[src/rtl/ez8_pkg.sv]
// Shared definitions for the ez8 execute stage: opcodes, instruction fields,
// the multiplier sequencing states and the status register address.
package ez8_pkg;

  localparam logic [3:0] OP_NOP    = 4'h0;
  localparam logic [3:0] OP_MOVF   = 4'h1;
  localparam logic [3:0] OP_MOVWF  = 4'h2;
  localparam logic [3:0] OP_ADDWF  = 4'h3;
  localparam logic [3:0] OP_SUBWF  = 4'h4;
  localparam logic [3:0] OP_ANDWF  = 4'h5;
  localparam logic [3:0] OP_IORWF  = 4'h6;
  localparam logic [3:0] OP_XORWF  = 4'h7;
  localparam logic [3:0] OP_INCF   = 4'h8;
  localparam logic [3:0] OP_DECF   = 4'h9;
  localparam logic [3:0] OP_ADDWFC = 4'hA;
  localparam logic [3:0] OP_CLRF   = 4'hB;
  localparam logic [3:0] OP_MOVLW  = 4'hC;
  localparam logic [3:0] OP_ADDLW  = 4'hD;
  localparam logic [3:0] OP_MULWF  = 4'hE;

  localparam int OP_MSB = 15;
  localparam int OP_LSB = 12;
  localparam int D_BIT  = 11;
  localparam int F_MSB  = 7;
  localparam int F_LSB  = 0;

  localparam logic [7:0] STATUS_ADDR = 8'h01;

  typedef enum logic [1:0] {
    MUL_IDLE,
    MUL_LOAD,
    MUL_STEP,
    MUL_DONE
  } mul_state_t;

endpackage

[src/rtl/exec_stage_mul8_seq.sv]
// Iterative 8x8 shift-add multiplier: start loads operands, then eight
// single-bit steps; done is high during the final step.
module mul8_seq (
  input  logic        clk,
  input  logic        reset_n,
  input  logic        start,
  input  logic [7:0]  a,
  input  logic [7:0]  b,
  output logic        done,
  output logic [15:0] product
);

  logic [7:0]  mcand;
  logic [15:0] prod;
  logic [2:0]  cnt;
  logic        running;
  logic [8:0]  sum9;

  // Upper half accumulates the partial sum while the multiplier shifts out of the lower half.
  assign sum9    = {1'b0, prod[15:8]} + (prod[0] ? {1'b0, mcand} : 9'h000);
  assign done    = running && (cnt == 3'd7);
  assign product = prod;

  always_ff @(posedge clk or negedge reset_n) begin
    if (!reset_n) begin
      mcand   <= 8'h00;
      prod    <= 16'h0000;
      cnt     <= 3'd0;
      running <= 1'b0;
    end else if (start) begin
      mcand   <= a;
      prod    <= {8'h00, b};
      cnt     <= 3'd0;
      running <= 1'b1;
    end else if (running) begin
      prod <= {sum9, prod[7:1]};
      cnt  <= cnt + 3'd1;
      if (cnt == 3'd7) running <= 1'b0;
    end
  end

endmodule

[src/rtl/exec_stage.sv]
// Two-stage execute stage: E1 issues the read address, E2 computes and drives
// all mem_ctrl write-side ports combinationally; MULWF stalls issue.
module exec_stage
  import ez8_pkg::*;
#(
  parameter bit MUL_EN = 1'b1
) (
  input  logic        clk,
  input  logic        reset_n,
  input  logic [15:0] instr_in,
  input  logic        instr_valid,
  output logic        instr_ready,
  output logic [7:0]  readaddr,
  input  logic [7:0]  readdata,
  input  logic [7:0]  accum_out,
  input  logic        cout,
  output logic [7:0]  writeaddr,
  output logic [7:0]  writedata,
  output logic        write_en,
  output logic [7:0]  accum_in,
  output logic        accum_write,
  output logic        zin,
  output logic        z_write,
  output logic        cin,
  output logic        c_write,
  output logic        retire_valid,
  output logic [3:0]  retire_op,
  output logic        illegal,
  output logic        busy
);

  mul_state_t  state, next_state;
  logic        e2_valid;
  logic [3:0]  e2_op;
  logic        e2_d;
  logic [7:0]  e2_f;
  logic [7:0]  mul_f;
  logic        accept, accept_mul, e2_is_mul;
  logic        mul_start, mul_commit, mul_done;
  logic [15:0] mul_product;
  logic [8:0]  alu;
  logic        wr_res, wr_acc, set_z, set_c;
  logic        unused_bits;

  assign unused_bits = ^instr_in[10:8];
  assign readaddr    = instr_in[F_MSB:F_LSB];
  assign accept      = instr_valid && instr_ready;
  assign accept_mul  = accept && MUL_EN && (instr_in[OP_MSB:OP_LSB] == OP_MULWF);
  assign e2_is_mul   = MUL_EN && (e2_op == OP_MULWF);

  always_ff @(posedge clk or negedge reset_n) begin
    if (!reset_n) begin
      e2_valid <= 1'b0;
      e2_op    <= OP_NOP;
      e2_d     <= 1'b0;
      e2_f     <= 8'h00;
    end else begin
      e2_valid <= accept;
      if (accept) begin
        e2_op <= instr_in[OP_MSB:OP_LSB];
        e2_d  <= instr_in[D_BIT];
        e2_f  <= instr_in[F_MSB:F_LSB];
      end
    end
  end

  always_ff @(posedge clk or negedge reset_n) begin
    if (!reset_n) begin
      state <= MUL_IDLE;
      mul_f <= 8'h00;
    end else begin
      state <= next_state;
      if (state == MUL_LOAD) mul_f <= e2_f;
    end
  end

  always_comb begin
    next_state = state;
    unique case (state)
      MUL_IDLE: if (accept_mul) next_state = MUL_LOAD;
      MUL_LOAD: next_state = MUL_STEP;
      MUL_STEP: if (mul_done) next_state = MUL_DONE;
      MUL_DONE: next_state = accept_mul ? MUL_LOAD : MUL_IDLE;
      default:  next_state = MUL_IDLE;
    endcase
  end

  always_comb begin
    instr_ready = (state == MUL_IDLE) || (state == MUL_DONE);
    busy        = (state == MUL_LOAD) || (state == MUL_STEP);
    mul_start   = (state == MUL_LOAD);
    mul_commit  = (state == MUL_DONE);
  end

  mul8_seq u_mul (
    .clk     (clk),
    .reset_n (reset_n),
    .start   (mul_start),
    .a       (accum_out),
    .b       (readdata),
    .done    (mul_done),
    .product (mul_product)
  );

  // A MULWF sitting in E2 only feeds the multiplier; its commit happens from DONE.
  always_comb begin
    writeaddr    = e2_f;
    writedata    = 8'h00;
    write_en     = 1'b0;
    accum_in     = 8'h00;
    accum_write  = 1'b0;
    zin          = 1'b0;
    z_write      = 1'b0;
    cin          = 1'b0;
    c_write      = 1'b0;
    retire_valid = 1'b0;
    retire_op    = e2_op;
    illegal      = 1'b0;
    alu          = 9'h000;
    wr_res       = 1'b0;
    wr_acc       = 1'b0;
    set_z        = 1'b0;
    set_c        = 1'b0;
    if (mul_commit) begin
      retire_valid = 1'b1;
      retire_op    = OP_MULWF;
      writeaddr    = mul_f;
      writedata    = mul_product[15:8];
      write_en     = 1'b1;
      accum_in     = mul_product[7:0];
      accum_write  = 1'b1;
      zin          = (mul_product == 16'h0000);
      z_write      = 1'b1;
    end else if (e2_valid && !e2_is_mul) begin
      retire_valid = 1'b1;
      unique case (e2_op)
        OP_NOP:    ;
        OP_MOVF:   begin alu = {1'b0, readdata}; wr_res = 1'b1; set_z = 1'b1; end
        OP_MOVWF:  begin write_en = 1'b1; writedata = accum_out; end
        OP_ADDWF:  begin
          alu = {1'b0, accum_out} + {1'b0, readdata};
          wr_res = 1'b1; set_z = 1'b1; set_c = 1'b1;
        end
        OP_SUBWF:  begin
          alu = {1'b0, readdata} - {1'b0, accum_out};
          alu[8] = ~alu[8];
          wr_res = 1'b1; set_z = 1'b1; set_c = 1'b1;
        end
        OP_ANDWF:  begin alu = {1'b0, accum_out & readdata}; wr_res = 1'b1; set_z = 1'b1; end
        OP_IORWF:  begin alu = {1'b0, accum_out | readdata}; wr_res = 1'b1; set_z = 1'b1; end
        OP_XORWF:  begin alu = {1'b0, accum_out ^ readdata}; wr_res = 1'b1; set_z = 1'b1; end
        OP_INCF:   begin alu = {1'b0, readdata + 8'h01}; wr_res = 1'b1; set_z = 1'b1; end
        OP_DECF:   begin alu = {1'b0, readdata - 8'h01}; wr_res = 1'b1; set_z = 1'b1; end
        OP_ADDWFC: begin
          alu = {1'b0, accum_out} + {1'b0, readdata} + {8'h00, cout};
          wr_res = 1'b1; set_z = 1'b1; set_c = 1'b1;
        end
        OP_CLRF:   begin alu = 9'h000; wr_res = 1'b1; set_z = 1'b1; end
        OP_MOVLW:  begin alu = {1'b0, e2_f}; wr_acc = 1'b1; end
        OP_ADDLW:  begin
          alu = {1'b0, accum_out} + {1'b0, e2_f};
          wr_acc = 1'b1; set_z = 1'b1; set_c = 1'b1;
        end
        default:   illegal = 1'b1;
      endcase
      if ((wr_res && !e2_d) || wr_acc) begin
        accum_write = 1'b1;
        accum_in    = alu[7:0];
      end
      if (wr_res && e2_d) begin
        write_en  = 1'b1;
        writedata = alu[7:0];
      end
      if (set_z) begin
        z_write = 1'b1;
        zin     = (alu[7:0] == 8'h00);
      end
      if (set_c) begin
        c_write = 1'b1;
        cin     = alu[8];
      end
    end
  end

endmodule

[config.mk]
export PLATFORM = ihp-sg13g2
export DESIGN_NAME = exec_stage
export DESIGN_NICKNAME = d
export VERILOG_FILES = /design/src/rtl/ez8_pkg.sv /design/src/rtl/exec_stage_mul8_seq.sv /design/src/rtl/exec_stage.sv
export SDC_FILE = /design/constraint.sdc
export NUM_CORES = 1
export LEC_CHECK = 0
export BUFFER_PORTS_ARGS = -buffer_cell sg13g2_buf_2
export CORE_ASPECT_RATIO = 1.1
export CORE_MARGIN = 24
export CORE_UTILIZATION = 60
export CTS_CLUSTER_SIZE = 7
export DETAILED_ROUTE_END_ITERATION = 10
export PLACE_DENSITY = 0.91
export SETUP_SLACK_MARGIN = 0.2
export SLEW_MARGIN = 15
export SYNTH_ARGS = -nofsm -noshare
export SYNTH_HDL_FRONTEND = slang
export SYNTH_SLANG_ARGS = --single-unit
[constraint.sdc]
create_clock -name clk -period 5 [get_ports clk]
set_clock_uncertainty 0.1 [all_clocks]
set_input_delay 0.25 -clock clk [delete_from_list [all_inputs] [get_ports clk]]
set_output_delay 0.25 -clock clk [all_outputs]
set_load 0.02 [all_outputs]
## Word level (Yosys, flattened, before mapping)

Index checks and enable logic that the tools add are counted.
W data, S select, Z words.

- Add/sub/neg operators: 8
- Eq/ne operators: 21
- Mux-type cells: 60
- Bitwise gates (word level): 4
- Reductions and logical operators: 22

Operators with widths:

| kind | count |
|---|---|
| $pmux W9 S11 | 1 |
| $mux W8 | 9 |
| $mux W1 | 40 |
| $eq A4 B4 Y1 const B | 8 |
| $mux W16 | 2 |
| $add A8 B8 Y9 | 2 |
| $mux W9 | 2 |
| $eq A4 B3 Y1 const B | 4 |
| $logic_not A16 Y1 | 1 |
| $reduce_or A14 Y1 | 1 |
| $reduce_or A11 Y1 | 1 |
| $reduce_or A10 Y1 | 1 |
| $add A8 B9 Y9 | 1 |
| $add A9 B1 Y9 | 1 |
| $sub A8 B8 Y9 | 1 |
| $add A8 B1 Y8 const B | 1 |
| $and A8 B8 Y8 | 1 |
| $eq A4 B2 Y1 const B | 2 |
| $logic_not A8 Y1 | 1 |
| $or A8 B8 Y8 | 1 |
| $pmux W2 S4 | 1 |
| $sub A8 B1 Y8 const B | 1 |
| $xor A8 B8 Y8 | 1 |
| $logic_and A1 B1 Y1 | 6 |
| 18 further kinds | 25 |

- Bits in registers: 52
- Input port bits: 36
- Output and inout port bits: 46
- Logic and storage cells: 125

## Logic depth before layout (Yosys ltp)

Gate-level depths: netlist of run 1.

- Depth in word-level cells: 10
- Gate-level depth with buffers: 13
- Gate-level depth less buffers: 10

## Cells and area by module

A second synthesis of run 1 with hierarchy kept.

- Cell total of the unflattened synthesis: 810
- Area total of the unflattened synthesis: 10098.0 um2

Modules (own cells, without submodules):

| module | instances | cells each | area an instance (um2) | sequential area each (um2) |
|---|---|---|---|---|
| exec_stage | 1 | 603 | 6981.0 | 1175.7 |
| mul8_seq | 1 | 207 | 3117.0 | 1371.7 |

## Worst setup path before layout of run 1

Ideal clock, no wire load.

- Path type: input to output
- Start: input port accum_out[0]
- End: output port accum_in[7]
- Data arrival time: 1.879 ns
- Required time: 4.650 ns
- Setup slack: 2.771 ns
- Cell stages on the path: 12
- Path buffers: 2
- Cells stage by stage: buf_16 > a21o_1 > a221oi_1 > buf_4 > o21ai_1 > a221oi_1 > o21ai_1 > a21oi_2 > xor2_1 > xnor2_1 > a221oi_1 > o21ai_1

- Longest elaborated chain between the ends: 8
- Elaborated cells between the ends (all ways): 10
- Classes of those cells: 4 x add/sub; 6 x mux

RTL lines:

| element | line | source |
|---|---|---|
| from (decl) | exec_stage.sv:15 | `input logic [7:0] accum_out,` |
| $add A8 B8 Y9 | exec_stage.sv:141, exec_stage.sv:155 |  |
| $add A9 B1 Y9 | exec_stage.sv:155 | `alu = {1'b0, accum_out} + {1'b0, readdata} + {8'h00, cout};` |
| $pmux W9 S11 * | exec_stage.sv:136 | `unique case (e2_op)` |
| $mux W9 * | exec_stage.sv:134 | `end else if (e2_valid && !e2_is_mul) begin` |
| $mux W9 * | exec_stage.sv:124 | `if (mul_commit) begin` |
| $mux W8 * | exec_stage.sv:166 | `if ((wr_res && !e2_d) \|\| wr_acc) begin` |
| $mux W8 * | exec_stage.sv:134 |  |
| $mux W8 * | exec_stage.sv:124 |  |
| to (decl) | exec_stage.sv:20 | `output logic [7:0] accum_in,` |

Every way passes the cells marked *; elsewhere a longest branch is shown, timed or not. The select of a mux whose other input is x is not followed.

## Worst setup path after layout of run 1

- Start: input port accum_out[0]
- End: output port zin

- Longest elaborated chain between the ends: 9
- Elaborated cells between the ends (all ways): 14
- Classes of those cells: 4 x add/sub; 6 x mux; 3 x bitwise; 1 x reduce/logical

RTL lines:

| element | line | source |
|---|---|---|
| $add A8 B8 Y9 | exec_stage.sv:141, exec_stage.sv:155 |  |
| $add A9 B1 Y9 | exec_stage.sv:155 |  |
| $pmux W9 S11 * | exec_stage.sv:136 |  |
| $mux W9 * | exec_stage.sv:134 |  |
| $mux W9 * | exec_stage.sv:124 |  |
| $logic_not A8 Y1 * | exec_stage.sv:176 | `zin = (alu[7:0] == 8'h00);` |
| $mux W1 * | exec_stage.sv:174 | `if (set_z) begin` |
| $mux W1 * | exec_stage.sv:134 |  |
| $mux W1 * | exec_stage.sv:124 |  |
| to (decl) | exec_stage.sv:22 | `output logic zin,` |

Marked as above.

==> results.sh, run 1 <==
export IMPL_status="finished clean"
export IMPL_fmaxAchievable_mhz=337
export IMPL_synth_top_area_share_pct=26.9
export IMPL_clk_root_buffer_cell="buf_4"
export IMPL_via_per_inst=7.10
export IMPL_hold_path_class="in2reg"
export IMPL_setup_tns_ns=0
export IMPL_ctsHoldBuffers=0
export IMPL_fin_hold_ws_ns=0.0663
export IMPL_dieWidth_um=168
export IMPL_final_nets=852
export IMPL_h_tree_depth=3
export IMPL_synth_flop_cell="dfrbpq_1"
export IMPL_yosysWarnings=1
export IMPL_synthSimpleGateAreaFrac_pct=27.3
export IMPL_grt_ovfl_total=0
export IMPL_synth_comb_area_leader="simple AND/OR/NAND/NOR gates"
export IMPL_grt_pass1_vias=5337
export IMPL_period_share_pct=59.3
export IMPL_synth_area_per_cell_um2=12.7
export IMPL_firstDrtPassIters=5
export IMPL_grt_max_degree=9
export IMPL_power_density_nw_per_um2=232
export IMPL_setup_violations_final=0
export IMPL_clk_pin_slew_ns=0.05
export IMPL_ys_seq_area_share_pct=26.9
export IMPL_routed_wl_mm=22.9
export IMPL_cts_tree="built"
export IMPL_power_leakage_nw=386
export IMPL_cts_sinks=52
export IMPL_ys_types=33
export IMPL_die_y_um=180
export IMPL_vias=5805
export IMPL_irDropWorstVdd_uv=4550
export IMPL_cts_buffers=9
export IMPL_syn_num_nets=781
export IMPL_period_minus_slack_ns=2.96
export IMPL_hold_violations=0
export IMPL_dieArea_um2=30100
export IMPL_nWellTaps=0
export IMPL_syn_inst=745
export IMPL_diodes=0
export IMPL_worstSetupEndpointType="primary output"
export IMPL_netlist_area_um2=9460
export IMPL_cts_buffer_depth=2
export IMPL_path_max_fanout=8
export IMPL_drtAntennaViolNets=0
export IMPL_synth_mux_area_share_pct=6.52
export IMPL_required_ns=4.65
export IMPL_drive_above_1_share_pct=11.0
export IMPL_drv_fanout=0
export IMPL_rsz0062_at_grt="no"
export IMPL_r2r_slack_ns=3.21
export IMPL_core_um2=15400
export IMPL_drt_iter0_markers=589
export IMPL_drc_errors=0
export IMPL_cap_violations=0
export IMPL_wl_per_cell_um=28.0
export IMPL_initial_utilization_pct=61.6
export IMPL_yosysTopAreaCell="dfrbpq_1"
export IMPL_worst_pin_slew_ns=0.558
export IMPL_cp_data_arrival_time_ns=2.61
export IMPL_antenna_found_initial=0
export IMPL_path_class="in2out"
export IMPL_ios=82
export IMPL_portBuffers=78
export IMPL_grt_pass1_wl_mm=35.5
export IMPL_grt_usage_pct=10.2
export IMPL_rows=34
export IMPL_gp_congestion=0.525
export IMPL_hpwl_mm=18.8
export IMPL_slew_violations=0
export IMPL_post_cts_resized=0
export IMPL_synth_xor_area_share_pct=9.06
export IMPL_postCtsSetupBuffers=0
export IMPL_syn2layout_area_growth_pct=6.25
export IMPL_clk_latency_ns=0.25
export IMPL_slew_headroom_pct=77.8
export IMPL_synth_area_top_cells="dfrbpq_1 (27%), o21ai_1 (7.6%), nand2_1 (7.3%), xnor2_1 (6.6%), mux2_1 (6.5%)"
export IMPL_final_util_pct=65.4
export IMPL_fill_cells=790
export IMPL_synth_compound_gate_area_share_pct=20.6
export IMPL_ys_ff_latch=52
export IMPL_crit_path_start_kind="input port"
[cells in the final DEF (no fill, tap or decap), types with 12 or more instances in the layout]
cell type	instances
a21o_1	14
a21oi_1	41
a221oi_1	28
a22oi_1	24
buf_1	65
buf_2	78
dfrbpq_1	52
inv_1	34
mux2_1	34
nand2_1	95
nand3_1	29
nand4_1	13
nor2_1	55
nor2b_1	18
nor3_1	29
o21ai_1	79
or2_1	12
xnor2_1	43
xor2_1	16
[registers in the layout (all words and copies together) (netlist names), 2 cells and up]
signal and count:
e2_f 8, e2_op 4, state 2, u_mul.mcand 8, u_mul.cnt 3, u_mul.product 16, mul_f 8
[critical path: stages]
cell and delay (ns):
buf_2 0.07, buf_1 0.14, a21o_1 0.16, a221oi_1 0.31, o21ai_1 0.27, a221oi_1 0.29, o21ai_1 0.14, a21oi_2 0.11
xor2_1 0.19, xnor2_1 0.12, a221oi_1 0.28, a21o_1 0.19, buf_2 0.11
[Yosys cell counts, types with 2 or more instances]
library cell and count:
a22oi_1 24, mux2_1 34, xnor2_1 43, a221oi_1 28, and2_1 11, dfrbpq_1 52
or2_1 12, buf_16 2, buf_8 3, nand3b_1 4, nand3_1 29, nor3_1 29
o21ai_1 79, nor4_1 5, nor2b_1 18, or4_1 3, nand2_1 95, and3_1 6
or3_1 5, and4_1 2, buf_1 74, xor2_1 16, nor2_1 55, a21o_1 14
inv_1 30, a21oi_1 41, buf_2 3, nand2b_1 11, nand4_1 13
[through the flow]
stage | total power, mW | setup WS (ns) | std cells | cell area, um^2
after detailed placement | 2.15 | 2.07 | 805 | 9900
after global placement | 2.08 | 2.17 | 805 | 9900
after floorplan | 1.80 | 2.77 | 745 | 9460
after CTS | 2.32 | 2.07 | 818 | 10000
after global routing | 2.48 | 1.81 | 818 | 10000
final | 2.34 | 2.04 | 818 | 10000
[cell families after synthesis]
family,after synthesis
DFF,52
xor gates and xnor gates,59
muxes,34
buffers and inverters,113
and+or+nand+nor,300
AOI/OAI and AO/OA,187
[report_power, final]
group / internal [mW] / switching, mW / total, mW
Clock: 0.0689 / 0.0984 / 0.168
Combinational: 0.478 / 0.712 / 1.19
Sequential: 0.824 / 0.155 / 0.979
Total: 1.37 / 0.966 / 2.34
[final timing paths]
path | depth (start not counted) | to | startpoint
max reg2reg | 10 | u_mul.product[14] | u_mul.product[8]
max | 13 | zin | accum_out[0]
min in group asynchronous | 1 | u_mul.running | reset_n
min | 3 | e2_f[7] | instr_in[7]
min reg2reg | 2 | u_mul.mcand[5] | u_mul.mcand[5]
max in group asynchronous | 6 | e2_f[3] | reset_n
[per-layer routing]
| layer | track usage (%) | vias to the layer above | wire (um) |
|---|---|---|---|
| Metal2 | 28.6 | 2602 | 11800 |
| Metal5 | 0 | - | 40 |
| Metal4 | 0.733 | 7 | 2300 |
| Metal1 | - | 2764 | - |
| Metal3 | 13.5 | 432 | 8760 |
[final cells by class]
class	instances	area, um^2	share of cell area [%]
Clock buffer	9	131	1.30
Clock inverter	4	21.8	0.217
Inverter	30	163	1.63
Multi-Input combinational cell	580	6010	59.8
Sequential cell	52	2550	25.4
Timing Repair Buffer	143	1180	11.7
(Power assumes the default switching activity.)
==> inputs of run 2 (changes only) <==
- CORE_UTILIZATION: 60 -> 54
- PLACE_DENSITY: 0.91 -> 0.87
- clock period: 5 -> 2.65 ns (I/O delays scaled with it)
==> results.sh, run 2 (synthesis results as in run 1) <==
export IMPL_status="finished clean"
export IMPL_drtAntennaViolNets=0
export IMPL_fin_hold_ws_ns=0.0462
export IMPL_irDropWorstVdd_uv=7210
export IMPL_antenna_found_initial=0
export IMPL_worstSetupEndpointType="primary output"
export IMPL_grt_pass1_wl_mm=36.5
export IMPL_clk_pin_slew_ns=0.05
export IMPL_setup_violations_final=0
export IMPL_path_class="reg2out"
export IMPL_slowest_stage="dfrbpq_1"
export IMPL_dp_cells=805
export IMPL_power_density_nw_per_um2=432
export IMPL_cp_data_arrival_time_ns=2.13
export IMPL_crit_chain="buf_2 > nand2b_2 > o21ai_1 > a21oi_2 > xnor2_1 > a221oi_1 > and2_1 > nand4_1 > buf_4 > nor4_2 > a21o_1 > buf_8"
export IMPL_r2r_cells=10
export IMPL_stdcell_area_um2=10600
export IMPL_cts_buffer_depth=2
export IMPL_hold_violations=0
export IMPL_r2r_slack_ns=0.86
export IMPL_hold_path_depth=3
export IMPL_routed_wl_mm=23.9
export IMPL_postPlaceCellArea_um2=9900
export IMPL_grt_max_degree=9
export IMPL_mostFrequentLayoutCell="nand2_1"
export IMPL_rsz0062_at_grt="yes"
export IMPL_portBuffers=78
export IMPL_worst_pin_slew_ns=0.460
export IMPL_cap_violations=0
export IMPL_wl_per_cell_um=27.7
export IMPL_vias=6073
export IMPL_grt_usage_pct=9.52
export IMPL_grt_pass1_vias=5470
export IMPL_final_nets=897
export IMPL_required_ns=2.42
export IMPL_power_leakage_nw=462
export IMPL_hold_path_class="in2reg"
export IMPL_initial_utilization_pct=55.3
export IMPL_via_per_inst=7.04
export IMPL_dieArea_um2=32500
export IMPL_ios=82
export IMPL_period_share_pct=89.1
export IMPL_drc_errors=0
export IMPL_cts_tree="built"
export IMPL_clk_latency_ns=0.24
export IMPL_grt_ovfl_total=0
export IMPL_cts_sinks=52
export IMPL_h_tree_depth=3
export IMPL_core_um2=17100
export IMPL_power_mw=4.58
export IMPL_crit_path_start_kind="flip-flop"
export IMPL_drt_iter0_markers=543
export IMPL_die_y_um=187
export IMPL_path_max_fanout=6
export IMPL_gp_congestion=0.540
export IMPL_rows=36
export IMPL_drive_above_1_share_pct=13.3
export IMPL_stdcell_count=863
export IMPL_slew_headroom_pct=81.6
export IMPL_final_cell_mix="nand2_1 (95), buf_2 (90), buf_1 (81)"
export IMPL_drv_fanout=0
export IMPL_diodes=0
export IMPL_final_util_pct=61.9
export IMPL_largest_reg_flops=16
export IMPL_cts_buffers=9
export IMPL_hpwl_mm=18.6
export IMPL_clk_root_buffer_cell="buf_4"
export IMPL_period_minus_slack_ns=2.36
export IMPL_dpl_worst_slack_ns=0.107
export IMPL_slew_violations=0
export IMPL_syn2layout_area_growth_pct=12.0
export IMPL_dieWidth_um=174
export IMPL_slowest_delay_ns=0.27
export IMPL_nWellTaps=0
export IMPL_firstDrtPassIters=5
export IMPL_fmaxAchievable_mhz=424
export IMPL_setup_tns_ns=0
export IMPL_postLayoutSetupSlackWorst_ns=0.289
-- run 2: cell count changes in the layout (fill, tap and decap cells not counted), sizes merged --
cell,delta
buf,+31
dlygate4sd3,+14
-- run 2: final timing paths --
path / start / to
worst max register to register: u_mul.product[8] / u_mul.product[14]
max in group asynchronous: reset_n / mul_f[2]
worst min register to register: u_mul.mcand[5] / u_mul.mcand[5]
min in group asynchronous: reset_n / u_mul.cnt[1]
worst max-delay path: e2_op[0] / zin
worst min-delay path: readdata[7] / u_mul.product[7]
-- run 2: cell type report --
class,instances,area (um^2)
Fill cell,919,6520
Inverter,30,163
Clock buffer,9,131
Multi-Input combinational cell,580,6040
Sequential cell,52,2550
Clock inverter,4,21.8
Timing Repair Buffer,188,1690
-- run 2: where the power goes --
group | total, mW | internal (mW) | switching, mW
clock network | 0.306 | 0.130 | 0.176
logic | 2.41 | 1.03 | 1.38
registers | 1.86 | 1.56 | 0.301
-- run 2: per-layer routing --
metal | global-route usage [%] | wire [um] | up-vias
Metal1 | - | - | 2856
Metal4 | 0.605 | 2320 | 17
Metal2 | 26.8 | 12300 | 2796
Metal3 | 12.6 | 9240 | 404
Metal5 | 0 | 59 | -
-- run 2: what timing repair did --
action,in CTS,in global routing
gates cloned,0,0
endpoints found under the hold margin,16,0
setup endpoints to repair,6,11
hold buffers,14,0
resized for setup,1,15
setup buffers,5,26
pin swaps,4,18
-- run 2: worst max-delay path, delay by kind of cell (launching register included) --
family                 cells  cell delay [ns]
AO/OA/AOI/OAI              4             0.62
XOR/XNOR                   1             0.13
buffers and inverters      3             0.37
flip-flops                 1             0.27
AND/OR/NAND/NOR            4             0.52
